`config.mk`:
```
export PLATFORM = asap7
export DESIGN_NAME = automata_stream_ctrl
export DESIGN_NICKNAME = d
export VERILOG_FILES = /design/src/rtl/ultrascan_pkg.sv /design/src/rtl/report_fifo.sv /design/src/rtl/automata_stream_ctrl.sv
export SDC_FILE = /design/constraint.sdc
export NUM_CORES = 1
export LEC_CHECK = 0
export BUFFER_PORTS_ARGS = -buffer_cell BUFx2_ASAP7_75t_R
export CAP_MARGIN = 20
export CORE_MARGIN = 1.5
export CORE_UTILIZATION = 41
export CORNER = BC
export CTS_CLUSTER_SIZE = 16
export DETAILED_ROUTE_END_ITERATION = 8
export GPL_TIMING_DRIVEN = 1
export RECOVER_POWER = 100
export SYNTH_ARGS = -nofsm -noshare
export SYNTH_HDL_FRONTEND = slang
export SYNTH_HIERARCHICAL = 1
export SYNTH_MINIMUM_KEEP_SIZE = 0
export SYNTH_SLANG_ARGS = --single-unit
```
`constraint.sdc`:
```
# times in ps, capacitances in fF
create_clock -name clk -period 378 [get_ports clk]
set_input_delay 56.7 -clock clk [delete_from_list [all_inputs] [get_ports clk]]
set_output_delay 56.7 -clock clk [all_outputs]
set_load 2 [all_outputs]
```
`src/rtl/ultrascan_pkg.sv`:
```
`default_nettype none
// ============================================================================
//  Package     : ultrascan_pkg
//  Description : Shared definitions for the automata stream controller:
//                symbol width and the controller FSM state encoding.
//  Revision    : 1.0 - initial release
// ============================================================================
package ultrascan_pkg;

    // Width of one input symbol fed to the automata kernel.
    localparam int SYMBOL_W = 8;

    // Explicit 3-bit state codes; the enum below is built on these values so
    // that any legacy code comparing against raw codes keeps working.
    localparam logic [2:0] ST_IDLE  = 3'd0;
    localparam logic [2:0] ST_INIT  = 3'd1;
    localparam logic [2:0] ST_RUN   = 3'd2;
    localparam logic [2:0] ST_DRAIN = 3'd3;
    localparam logic [2:0] ST_DONE  = 3'd4;

    typedef enum logic [2:0] {
        CTRL_IDLE  = ST_IDLE,
        CTRL_INIT  = ST_INIT,
        CTRL_RUN   = ST_RUN,
        CTRL_DRAIN = ST_DRAIN,
        CTRL_DONE  = ST_DONE
    } ctrl_state_t;

endpackage
`default_nettype wire

```
`src/rtl/report_fifo.sv`:
```
`default_nettype none
// ============================================================================
//  Module      : report_fifo
//  Description : First-word-fall-through FIFO holding kernel report entries.
//                pop_data shows the head entry whenever the FIFO is non-empty
//                and reads as zero when empty. A push and a pop in the same
//                cycle on a full FIFO are both honoured.
//  Ports       : clk, reset (sync, active-low), push/push_data (write side),
//                pop/pop_data (read side), empty, count (occupancy).
//  Revision    : 1.0 - initial release
// ============================================================================
module report_fifo #(
    parameter int WIDTH = 33,
    parameter int DEPTH = 16
) (
    input  logic                     clk,
    input  logic                     reset,
    input  logic                     push,
    input  logic [WIDTH-1:0]         push_data,
    input  logic                     pop,
    output logic [WIDTH-1:0]         pop_data,
    output logic                     empty,
    output logic [$clog2(DEPTH):0]   count
);

    localparam int               PTR_W    = $clog2(DEPTH);
    localparam logic [PTR_W-1:0] PTR_ONE  = 1;
    localparam logic [PTR_W:0]   FILL_ONE = 1;
    localparam logic [PTR_W:0]   FULL_LVL = DEPTH[PTR_W:0];

    logic [WIDTH-1:0] mem [DEPTH];
    logic [PTR_W-1:0] wr_ptr;
    logic [PTR_W-1:0] rd_ptr;
    logic [PTR_W:0]   fill;
    logic             full;
    logic             do_push;
    logic             do_pop;

    assign empty   = (fill == '0);
    assign full    = (fill == FULL_LVL);
    assign do_pop  = pop && !empty;
    // A full FIFO can still accept a write when the head leaves this cycle.
    assign do_push = push && (!full || do_pop);
    assign count   = fill;

    // Zeroed when empty so the report outputs read clean after reset.
    assign pop_data = empty ? '0 : mem[rd_ptr];

    always_ff @(posedge clk) begin
        if (do_push) begin
            mem[wr_ptr] <= push_data;
        end
    end

    always_ff @(posedge clk) begin
        if (!reset) begin
            wr_ptr <= '0;
            rd_ptr <= '0;
            fill   <= '0;
        end else begin
            if (do_push) begin
                wr_ptr <= wr_ptr + PTR_ONE;
            end
            if (do_pop) begin
                rd_ptr <= rd_ptr + PTR_ONE;
            end
            case ({do_push, do_pop})
                2'b10:   fill <= fill + FILL_ONE;
                2'b01:   fill <= fill - FILL_ONE;
                default: fill <= fill;
            endcase
        end
    end

endmodule
`default_nettype wire

```
`src/rtl/automata_stream_ctrl.sv`:
```
`default_nettype none
// ============================================================================
//  Module      : automata_stream_ctrl
//  Description : Streams symbols into an automata kernel and queues the
//                kernel's non-zero report vectors, tagged with the offset of
//                the symbol that produced them, into a report FIFO.
//                FSM: IDLE -> INIT (kernel reset) -> RUN -> DRAIN -> DONE.
//  Ports       : clk, reset (sync, active-low)
//                start/stream_len        - begin a stream of stream_len symbols
//                s_valid/s_ready/s_data  - symbol input stream
//                k_symbols/k_run/k_reset - kernel drive
//                k_report                - kernel report outputs
//                r_valid/r_ready/r_vector/r_offset - report entry stream
//                busy, done              - status
//                report_count            - pushes this stream (optional)
//  Options     : ULTRASCAN_REPORT_COUNT_EN adds the report_count output.
//  Revision    : 1.0 - initial release
// ============================================================================
module automata_stream_ctrl
    import ultrascan_pkg::*;
#(
    parameter int NUM_REPORTS = 1,
    parameter int OFFSET_W    = 32,
    parameter int FIFO_DEPTH  = 16,
    parameter int INIT_CYCLES = 4
) (
    input  logic                   clk,
    input  logic                   reset,
    input  logic                   start,
    input  logic [OFFSET_W-1:0]    stream_len,
    input  logic                   s_valid,
    output logic                   s_ready,
    input  logic [SYMBOL_W-1:0]    s_data,
    output logic [SYMBOL_W-1:0]    k_symbols,
    output logic                   k_run,
    output logic                   k_reset,
    input  logic [NUM_REPORTS-1:0] k_report,
    output logic                   r_valid,
    input  logic                   r_ready,
    output logic [NUM_REPORTS-1:0] r_vector,
    output logic [OFFSET_W-1:0]    r_offset,
    output logic                   busy,
    output logic                   done
`ifdef ULTRASCAN_REPORT_COUNT_EN
    ,
    output logic [OFFSET_W-1:0]    report_count
`endif
);

    localparam int                  CNT_W     = $clog2(FIFO_DEPTH) + 1;
    localparam int                  ENTRY_W   = NUM_REPORTS + OFFSET_W;
    localparam int                  INIT_W    = (INIT_CYCLES > 1) ? $clog2(INIT_CYCLES) : 1;
    localparam logic [INIT_W-1:0]   INIT_LAST = INIT_W'(INIT_CYCLES - 1);
    localparam logic [INIT_W-1:0]   INIT_ONE  = 1;
    localparam logic [OFFSET_W-1:0] OFF_ONE   = 1;
    localparam logic [CNT_W-1:0]    DEPTH_C   = CNT_W'(FIFO_DEPTH);

    ctrl_state_t          state;
    ctrl_state_t          state_nxt;
    logic [OFFSET_W-1:0]  remaining;
    logic [OFFSET_W-1:0]  offset;
    logic [INIT_W-1:0]    init_cnt;

    // Report pipeline: stage 1 is the k_run cycle, stage 2 the sample cycle.
    logic [OFFSET_W-1:0]  off_s1;
    logic [OFFSET_W-1:0]  off_s2;
    logic                 s2_valid;

    logic                 accept;
    logic                 start_ok;
    logic                 push;
    logic                 pop;
    logic                 fifo_empty;
    logic [CNT_W-1:0]     fifo_count;
    logic [CNT_W-1:0]     free_cnt;
    logic [1:0]           inflight_sum;
    logic [CNT_W-1:0]     inflight;
    logic [ENTRY_W-1:0]   fifo_out;

    assign inflight_sum = {1'b0, k_run} + {1'b0, s2_valid};
    assign inflight     = {{(CNT_W-2){1'b0}}, inflight_sum};
    assign free_cnt     = DEPTH_C - fifo_count;

    // Every accepted symbol may produce a report two cycles later, so a beat
    // is only taken when a FIFO slot is reserved for it on top of the beats
    // already in flight.
    assign s_ready  = (state == CTRL_RUN) && (remaining != '0) && (free_cnt > inflight);
    assign accept   = s_valid && s_ready;
    assign start_ok = (state == CTRL_IDLE) && start;

    assign k_reset = (state == CTRL_IDLE) || (state == CTRL_INIT);
    assign busy    = (state != CTRL_IDLE);
    assign done    = (state == CTRL_DONE);

    assign push = s2_valid && (k_report != '0);
    assign pop  = r_valid && r_ready;

    always_comb begin
        state_nxt = state;
        case (state)
            CTRL_IDLE: begin
                if (start) begin
                    state_nxt = (stream_len == '0) ? CTRL_DONE : CTRL_INIT;
                end
            end
            CTRL_INIT: begin
                if (init_cnt == INIT_LAST) begin
                    state_nxt = CTRL_RUN;
                end
            end
            CTRL_RUN: begin
                if (accept && (remaining == OFF_ONE)) begin
                    state_nxt = CTRL_DRAIN;
                end
            end
            CTRL_DRAIN: begin
                // Stage 2 is sampled this very cycle, so only a beat still in
                // stage 1 keeps the drain open.
                if (!k_run) begin
                    state_nxt = CTRL_DONE;
                end
            end
            CTRL_DONE: begin
                state_nxt = CTRL_IDLE;
            end
            default: begin
                state_nxt = CTRL_IDLE;
            end
        endcase
    end

    always_ff @(posedge clk) begin
        if (!reset) begin
            state     <= CTRL_IDLE;
            remaining <= '0;
            offset    <= '0;
            init_cnt  <= '0;
            k_symbols <= '0;
            k_run     <= 1'b0;
            off_s1    <= '0;
            off_s2    <= '0;
            s2_valid  <= 1'b0;
        end else begin
            state    <= state_nxt;
            k_run    <= accept;
            s2_valid <= k_run;
            off_s2   <= off_s1;

            if (start_ok) begin
                remaining <= stream_len;
                offset    <= '0;
                init_cnt  <= '0;
            end else if (state == CTRL_INIT) begin
                init_cnt <= init_cnt + INIT_ONE;
            end

            if (accept) begin
                k_symbols <= s_data;
                off_s1    <= offset;
                offset    <= offset + OFF_ONE;
                remaining <= remaining - OFF_ONE;
            end
        end
    end

    report_fifo #(
        .WIDTH (ENTRY_W),
        .DEPTH (FIFO_DEPTH)
    ) u_fifo (
        .clk       (clk),
        .reset     (reset),
        .push      (push),
        .push_data ({k_report, off_s2}),
        .pop       (pop),
        .pop_data  (fifo_out),
        .empty     (fifo_empty),
        .count     (fifo_count)
    );

    assign r_valid  = !fifo_empty;
    assign r_vector = fifo_out[ENTRY_W-1:OFFSET_W];
    assign r_offset = fifo_out[OFFSET_W-1:0];

`ifdef ULTRASCAN_REPORT_COUNT_EN
    logic [OFFSET_W-1:0] push_cnt;

    always_ff @(posedge clk) begin
        if (!reset) begin
            push_cnt <= '0;
        end else if (start_ok) begin
            push_cnt <= '0;
        end else if (push && (push_cnt != '1)) begin
            push_cnt <= push_cnt + OFF_ONE;
        end
    end

    assign report_count = push_cnt;
`endif

endmodule
`default_nettype wire

```
Word-level counts from Yosys, hierarchy flattened
Memory sizes are Yosys's and may differ from the RTL's. A register that Yosys moved wholly into a read port is not among the register bits.
Index checks and enable logic that the tools add are counted.
{ "totals": {"out_inout_bits": 47, "mem_count": 1, "word_cells": 75, "mem_bits_rw": 528, "input_bits": 46, "register_bits": 156} }
{ "classes": {"n_addsub": 9, "n_eq_ne": 13, "n_mux": 16, "bitwise": 1, "n_lt_le_gt_ge": 1, "n_reduce_logical": 22} }
{ "memory_table": {"columns": ["memory", "depth", "width", "rd", "rd_ports_with_merged_regs", "wr", "line", "text"], "rows": [
  ["u_fifo.mem", 16, 33, 1, 1, 1, "report_fifo.sv:31", "logic [WIDTH-1:0] mem [DEPTH];"]
]} }
{ "op_table": {"columns": ["cell", "n"], "rows": [
  ["32-bit two-way mux", 4],
  ["33-bit two-way mux", 1],
  ["32-bit by 1-bit adder with 32-bit output, second input constant", 1],
  ["32-bit by 1-bit equality test with 1-bit output, second input constant", 1],
  ["32-bit zero test", 1],
  ["32-bit nonzero test", 1],
  ["32-bit by 1-bit subtractor with 32-bit output, second input constant", 1],
  ["3-bit two-way mux", 5],
  ["3-bit case mux with 4 select lines", 1],
  ["5-bit case mux with 2 select lines", 1],
  ["1-bit logical AND", 9],
  ["4-bit by 1-bit adder with 4-bit output, second input constant", 2],
  ["4-bit two-way mux", 2],
  ["3-bit by 2-bit equality test with 1-bit output, second input constant", 2],
  ["5-bit by 1-bit adder with 5-bit output, second input constant", 1],
  ["5-bit equality test, second input constant", 1],
  ["5-bit by 2-bit > comparator with 1-bit output", 1],
  ["5-bit zero test", 1],
  ["5-bit by 1-bit subtractor with 5-bit output, second input constant", 1],
  ["5-bit subtractor, first input constant", 1],
  ["2-bit equality test, second input constant", 2],
  ["2-bit by 1-bit != test with 1-bit output, second input constant", 2],
  ["2-bit != test, second input constant", 2],
  ["4-bit AND reduction", 1],
  ["13 further kinds", 17]
]} }

Longest topological paths before layout
{ "depth": {"ltp_word": 8, "ltp_mapped": 17, "depth_no_buf": 16} }

Cells and area by module
The synthesis kept the hierarchy.
{ "by_module_without_submodules": {"columns": ["module", "cells_each", "seq_area_each_um2", "instances", "area_each_um2"], "rows": [
  ["report_fifo", 2977, 158.922, 1, 369.574],
  ["automata_stream_ctrl", 777, 41.699, 1, 99.640]
]} }

Worst setup path after synthesis
Ideal clock, no wire load.
{ "synth_timing": {"path_type": "register -> register", "startpoint": "register u_fifo.fill[2], in the netlist u_fifo/count[2]", "endpoint": "register u_fifo.fill[3], in the netlist u_fifo/count[3]", "synth_period_minus_slack_ps": 345.9, "arrival_time_ps": 330.9, "path_stages_with_launch": 18, "slack_ps": 32.1, "setup_ps": 15.0, "path_cell_list": "DFFHQNx1 AND4x1 BUFx6f NAND2x2 INVx3 INVx1 AND2x2 INVx1 OR2x2 NOR2x1 FAx1 INVx1 FAx1 INVx1 OR4x1 AND3x1 XNOR2x2 AND2x2"} }
{ "synth_via": {"elab_chain_len": 8, "word_cells_on_any_way": 14, "classes_between": "add/sub: 2; eq/ne: 3; mux: 1; reduce/logical: 8"} }
{ "synth_lines": {"columns": ["item", "line", "text"], "rows": [
  ["from (decl)", "report_fifo.sv:34", "logic [PTR_W:0] fill;"],
  ["from (signal assigned)", "report_fifo.sv:68", "2'b10: fill <= fill + FILL_ONE;"],
  ["from (signal assigned)", "report_fifo.sv:69", "2'b01: fill <= fill - FILL_ONE;"],
  ["from (signal assigned)", "report_fifo.sv:70", "default: fill <= fill;"],
  ["5-bit zero test *", "report_fifo.sv:39", "assign empty = (fill == '0);"],
  ["named net fifo_empty", "automata_stream_ctrl.sv:73", "logic fifo_empty;"],
  ["1-bit zero test *", "automata_stream_ctrl.sv:180", "assign r_valid = !fifo_empty;"],
  ["named net r_valid", "automata_stream_ctrl.sv:38", "output logic r_valid,"],
  ["1-bit logical AND *", "automata_stream_ctrl.sv:96", "assign pop = r_valid && r_ready;"],
  ["named net pop", "automata_stream_ctrl.sv:72", "logic pop;"],
  ["1-bit logical AND *", "report_fifo.sv:41", "assign do_pop = pop && !empty;"],
  ["1-bit logical OR", "report_fifo.sv:43", "assign do_push = push && (!full || do_pop);"],
  ["1-bit logical AND", "report_fifo.sv:43", null],
  ["2-bit by 1-bit equality test with 1-bit output or 2-bit equality test (tied branches)", "report_fifo.sv:67", "case ({do_push, do_pop})"],
  ["5-bit case mux with 2 select lines or 2-bit nonzero test (tied branches)", null, null]
]} }
The timed path passes the listed nets; every way through them passes the cells marked *.
A chain may end at the register's enable or synchronous reset.

==> run summary <==
The run finished with clean final reports. The run gives 0 as the number of failing hold endpoints at the final stage. The tools report the endpoint of the worst hold path as k_symbols[0]$_SDFFE_PN0P_.

IR analysis of the VDD net gives a maximum drop of 0.00513 V. The H-tree was split into 2 levels. For the post-synthesis instance total, the log shows 3754. The worst hold path begins at s_data[0]. Cell seen most often among critical-path stages: BUFx6f_ASAP7_75t_R. The total power was 6.45 mW; the warning count from the yosys run was 33.

The run gives 43.2% as the final core utilization. The path class of the tightest hold or removal check is input pin to flip-flop. The logs give 41.4% for the worst slew slack as a fraction of its limit and 10.7 ps for the clock skew. The required arrival time at the worst endpoint came out at 321 ps.

The power density over cell area works out to 13200 nW/um^2. The worst reg-to-reg path cell count works out to 11. Prevailing post-synth register cell: DFFHQNx1_ASAP7_75t_R. The area enclosed by the die boundary is 1360 sq um. In this run the register-to-register setup slack is 12 ps. By area the synthesized netlist is led by DFFHQNx1_ASAP7_75t_R 43%, AO21x1_ASAP7_75t_R 9.7%, NOR2x1_ASAP7_75t_R 8.6%, NAND2x1_ASAP7_75t_R 7.3%, OA211x2_ASAP7_75t_R 7.1%.

The detail route stage leaves a number of antenna-violating nets equal to 0. Setup violations remaining at the end of the flow were counted as 0. Wires add up to 9940 um.

Data on the critical path arrives at its endpoint at 316 ps. The area growth from synthesis to layout is 4.12%. The clock net in this run drives a total of 688 sinks.

A synthesized cell averages 0.125 sq um. OpenSTA, run right after detailed placement, puts the worst setup slack at 29.8 ps. After detailed routing, the number of vias per cell comes to 7.63. Clock-pin slew was measured on the worst setup and hold paths at 11 ps. Counting along the longest clock path gives a buffer depth of 3. The number of buffer cells added on primary ports is 92, and the minimum setup slack in the final design is 5.30 ps. The share of the yosys chip area belonging to registers is 42.8%. The number of top-level pins is 93, and the area fraction of the dominant cell type after synthesis is 42.8%.

STA classifies the critical path endpoint as an output pin. Derived from the worst setup path, the maximum achievable clock frequency is 2680 MHz. The congestion estimate from routability-driven global placement came to 0.546.

The worst setup path is launched from a flip-flop. Detailed routing inserted a total of 30876 vias. The run gives 81 ps as the insertion delay of the later-clocked pin in the worst-skew pair.

The biggest fanout along the worst timing path is 24, and the leakage power is 339 nW. TritonCTS built the clock tree. The worst register-to-register path begins at u_fifo/count[2]$_SDFFE_PN0P_. The net count of the finished layout is 3772. Subtracting the final worst setup slack from the clock period gives 373 ps. The row count is 124, and the pin count of the biggest net entering global routing is 133. The total of fill cells in the finished design was 5713. Stage delay of the slowest cell on the critical path: 50 ps.

Synthesis inferred 688 register bits. By count the netlist is led by 688 x DFFHQNx1_ASAP7_75t_R, 518 x AO21x1_ASAP7_75t_R, 463 x NOR2x1_ASAP7_75t_R. The tools report the cell chosen for the clock root as BUFx8_ASAP7_75t_R. The worst-margin pin slew is 187 ps, and the half-perimeter wire length after placement is 5910 um.

In this run the cell area of the synthesized design comes to 469 sq um. Summed over all layers, the global routing overflow is 0. For the iteration count of the initial detailed-routing pass, the log shows 4. The slowest stage of the critical path belongs to the cell DFFHQNx3_ASAP7_75t_R.

The die is 36.8 um wide. Once the floorplan was initialized, standard cells occupied 41.5% of the core. The fraction of layout cells with a size suffix above 1 is 24.6%, and the proportion of synthesized flip-flops having asynchronous set or reset is 0%.

The number of distinct library cell variants in the gate-level netlist after synthesis is 43, and the detailed-route wire length per cell is 2.45 um. The total track usage is 8.51%. The biggest area contributor in the post-synthesis netlist is DFFHQNx1_ASAP7_75t_R.

The critical path goes through BUFx6f, BUFx10, BUFx6f, OA211x2, OR3x1, AND3x1, AO21x1, BUFx2. When the netlist entered floorplanning its net count stood at 3802. The first routing iteration left 733 violations. The number of antenna diodes in the final layout is 0. For this run, design rule violations remaining after detail routing come to 0.

Setup repair after global routing could not meet its margin everywhere. The total count of max-transition violations in the final report was 0. By startpoint and endpoint, the worst setup path is classified as flip-flop to output pin. The max-cap violation count is 0. The global-route wire length before repair was 14900 um. In this run the standard cell core region covers 1130 sq um. Counting instances, the worst hold path has a depth of 3. DFFHQNx1_ASAP7_75t_R is the most common cell in the netlist. In this run the vertical extent of the chip is 36.8 um. For the number of global-route vias before repair, the log shows 27088. Of the available clock period, the critical path in the final layout requires 98.6%.

TritonCTS created 48 clock buffers. The tools report the reg-to-reg endpoint as u_fifo/mem[8][21]$_DFFE_PP_.
[registers in the layout (all words and copies together), names as in the netlist, named ones only]
signal	cells
init_cnt	2
k_run	1
k_symbols	8
off_s1	32
off_s2	32
offset	32
remaining	32
s2_valid	1
state	3
u_fifo/count	5
u_fifo/mem	528
u_fifo/rd_ptr	4
u_fifo/wr_ptr	4
[final cells by class]
class	count	area [sq um]	area share, %
clock buffers	61	16.1	3.30
flip-flops and latches	688	201	41.1
multi-input cells	2357	225	46.1
well taps	311	9.07	1.86
repair buffers	231	19.4	3.98
clock inverters	1	0.379	0.0776
inverters	398	17.5	3.58
[cell usage in the layout (no fill, tap or decap), drive strengths merged, types with 3 or more instances in the layout]
cell type / Yosys / layout
DFFHQN: 688 / 688
AO21: 543 / 543
NOR2: 463 / 463
INV: 398 / 398
NAND2: 395 / 395
BUF: 311 / 292
OA211: 284 / 284
OA21: 216 / 216
OR3: 126 / 126
AND3: 90 / 90
AND2: 58 / 58
AND4: 25 / 25
OR4: 24 / 24
AO32: 17 / 17
AOI211: 15 / 15
OAI21: 13 / 13
OR5: 13 / 13
XNOR2: 12 / 12
AO22: 12 / 12
AOI21: 9 / 9
OR2: 9 / 9
AND5: 7 / 7
NOR3: 6 / 6
NAND3: 4 / 4
AO211: 3 / 3
AOI22: 3 / 3
[power by group]
group	internal [mW]	switching, mW	total [mW]
Sequential	3.02	0.126	3.15
Combinational	0.563	0.542	1.10
Clock	1.19	1.00	2.19
Total	4.78	1.67	6.45
[stage by stage]
step | hold slack (ps) | instance area (sq um) | setup TNS (ps) | cells
final | 10.3 | 489 | 0 | 4047
after global routing | 3.51 | 489 | -9.55 | 4047
after CTS | 0.0177 | 490 | -0.744 | 4046
after detailed placement | 37.0 | 470 | 0 | 3935
after global placement | 36.9 | 470 | 0 | 3935
after floorplan | 35.9 | 469 | 0 | 3754
[critical path: cells and delay by family, from the launching register on]
kind	cells	cell delay (ps)
buffers and inverters	4	82
AOI/OAI and AO/OA	2	47
and+or+nand+nor	2	36
DFF	1	50
[routing by layer]
| metal | GRT usage (%) | wire (um) | vias to the layer above |
|---|---|---|---|
| M7 | 0 | 0 | - |
| M6 | 0 | 2 | 0 |
| M5 | 1.18 | 178 | 2 |
| M4 | 1.54 | 592 | 145 |
| M3 | 17.2 | 4770 | 1110 |
| M2 | 21.2 | 4400 | 17253 |
| M1 | - | - | 12366 |
[how the worst max path moves through the flow]
stage                                    to  slack [ps]  cells after the start
2_1_floorplan  u_fifo/count[3]$_SDFFE_PN0P_          32                     17
3_3_place_gp   u_fifo/count[3]$_SDFFE_PN0P_          28                     16
3_5_place_dp   u_fifo/count[3]$_SDFFE_PN0P_          30                     16
4_1_cts                            r_vector        -0.4                      7
5_1_grt                        r_offset[13]          -4                      9
6_report                       r_offset[12]           5                      8
[cells by family (layout without fill, tap and decap cells)]
kind of cell	after synthesis	count (layout)	share of synthesized area, %
fa+ha+maj	3	3	0.115
xor+xnor	13	13	0.444
compound gates	1121	1121	24.3
simple gates	1220	1220	23.2
buf+inv	709	691	9.21
flops	688	688	42.8
[what timing repair did]
item	CTS	global route
endpoints found under the hold margin	36	0
cloned	0	1
endpoints found under the setup margin	33	29
gates resized for setup	2	11
pin swaps	0	11
hold buffers	46	0
setup buffers	3	0
Note: power is estimated with default switching activity, not from simulation.
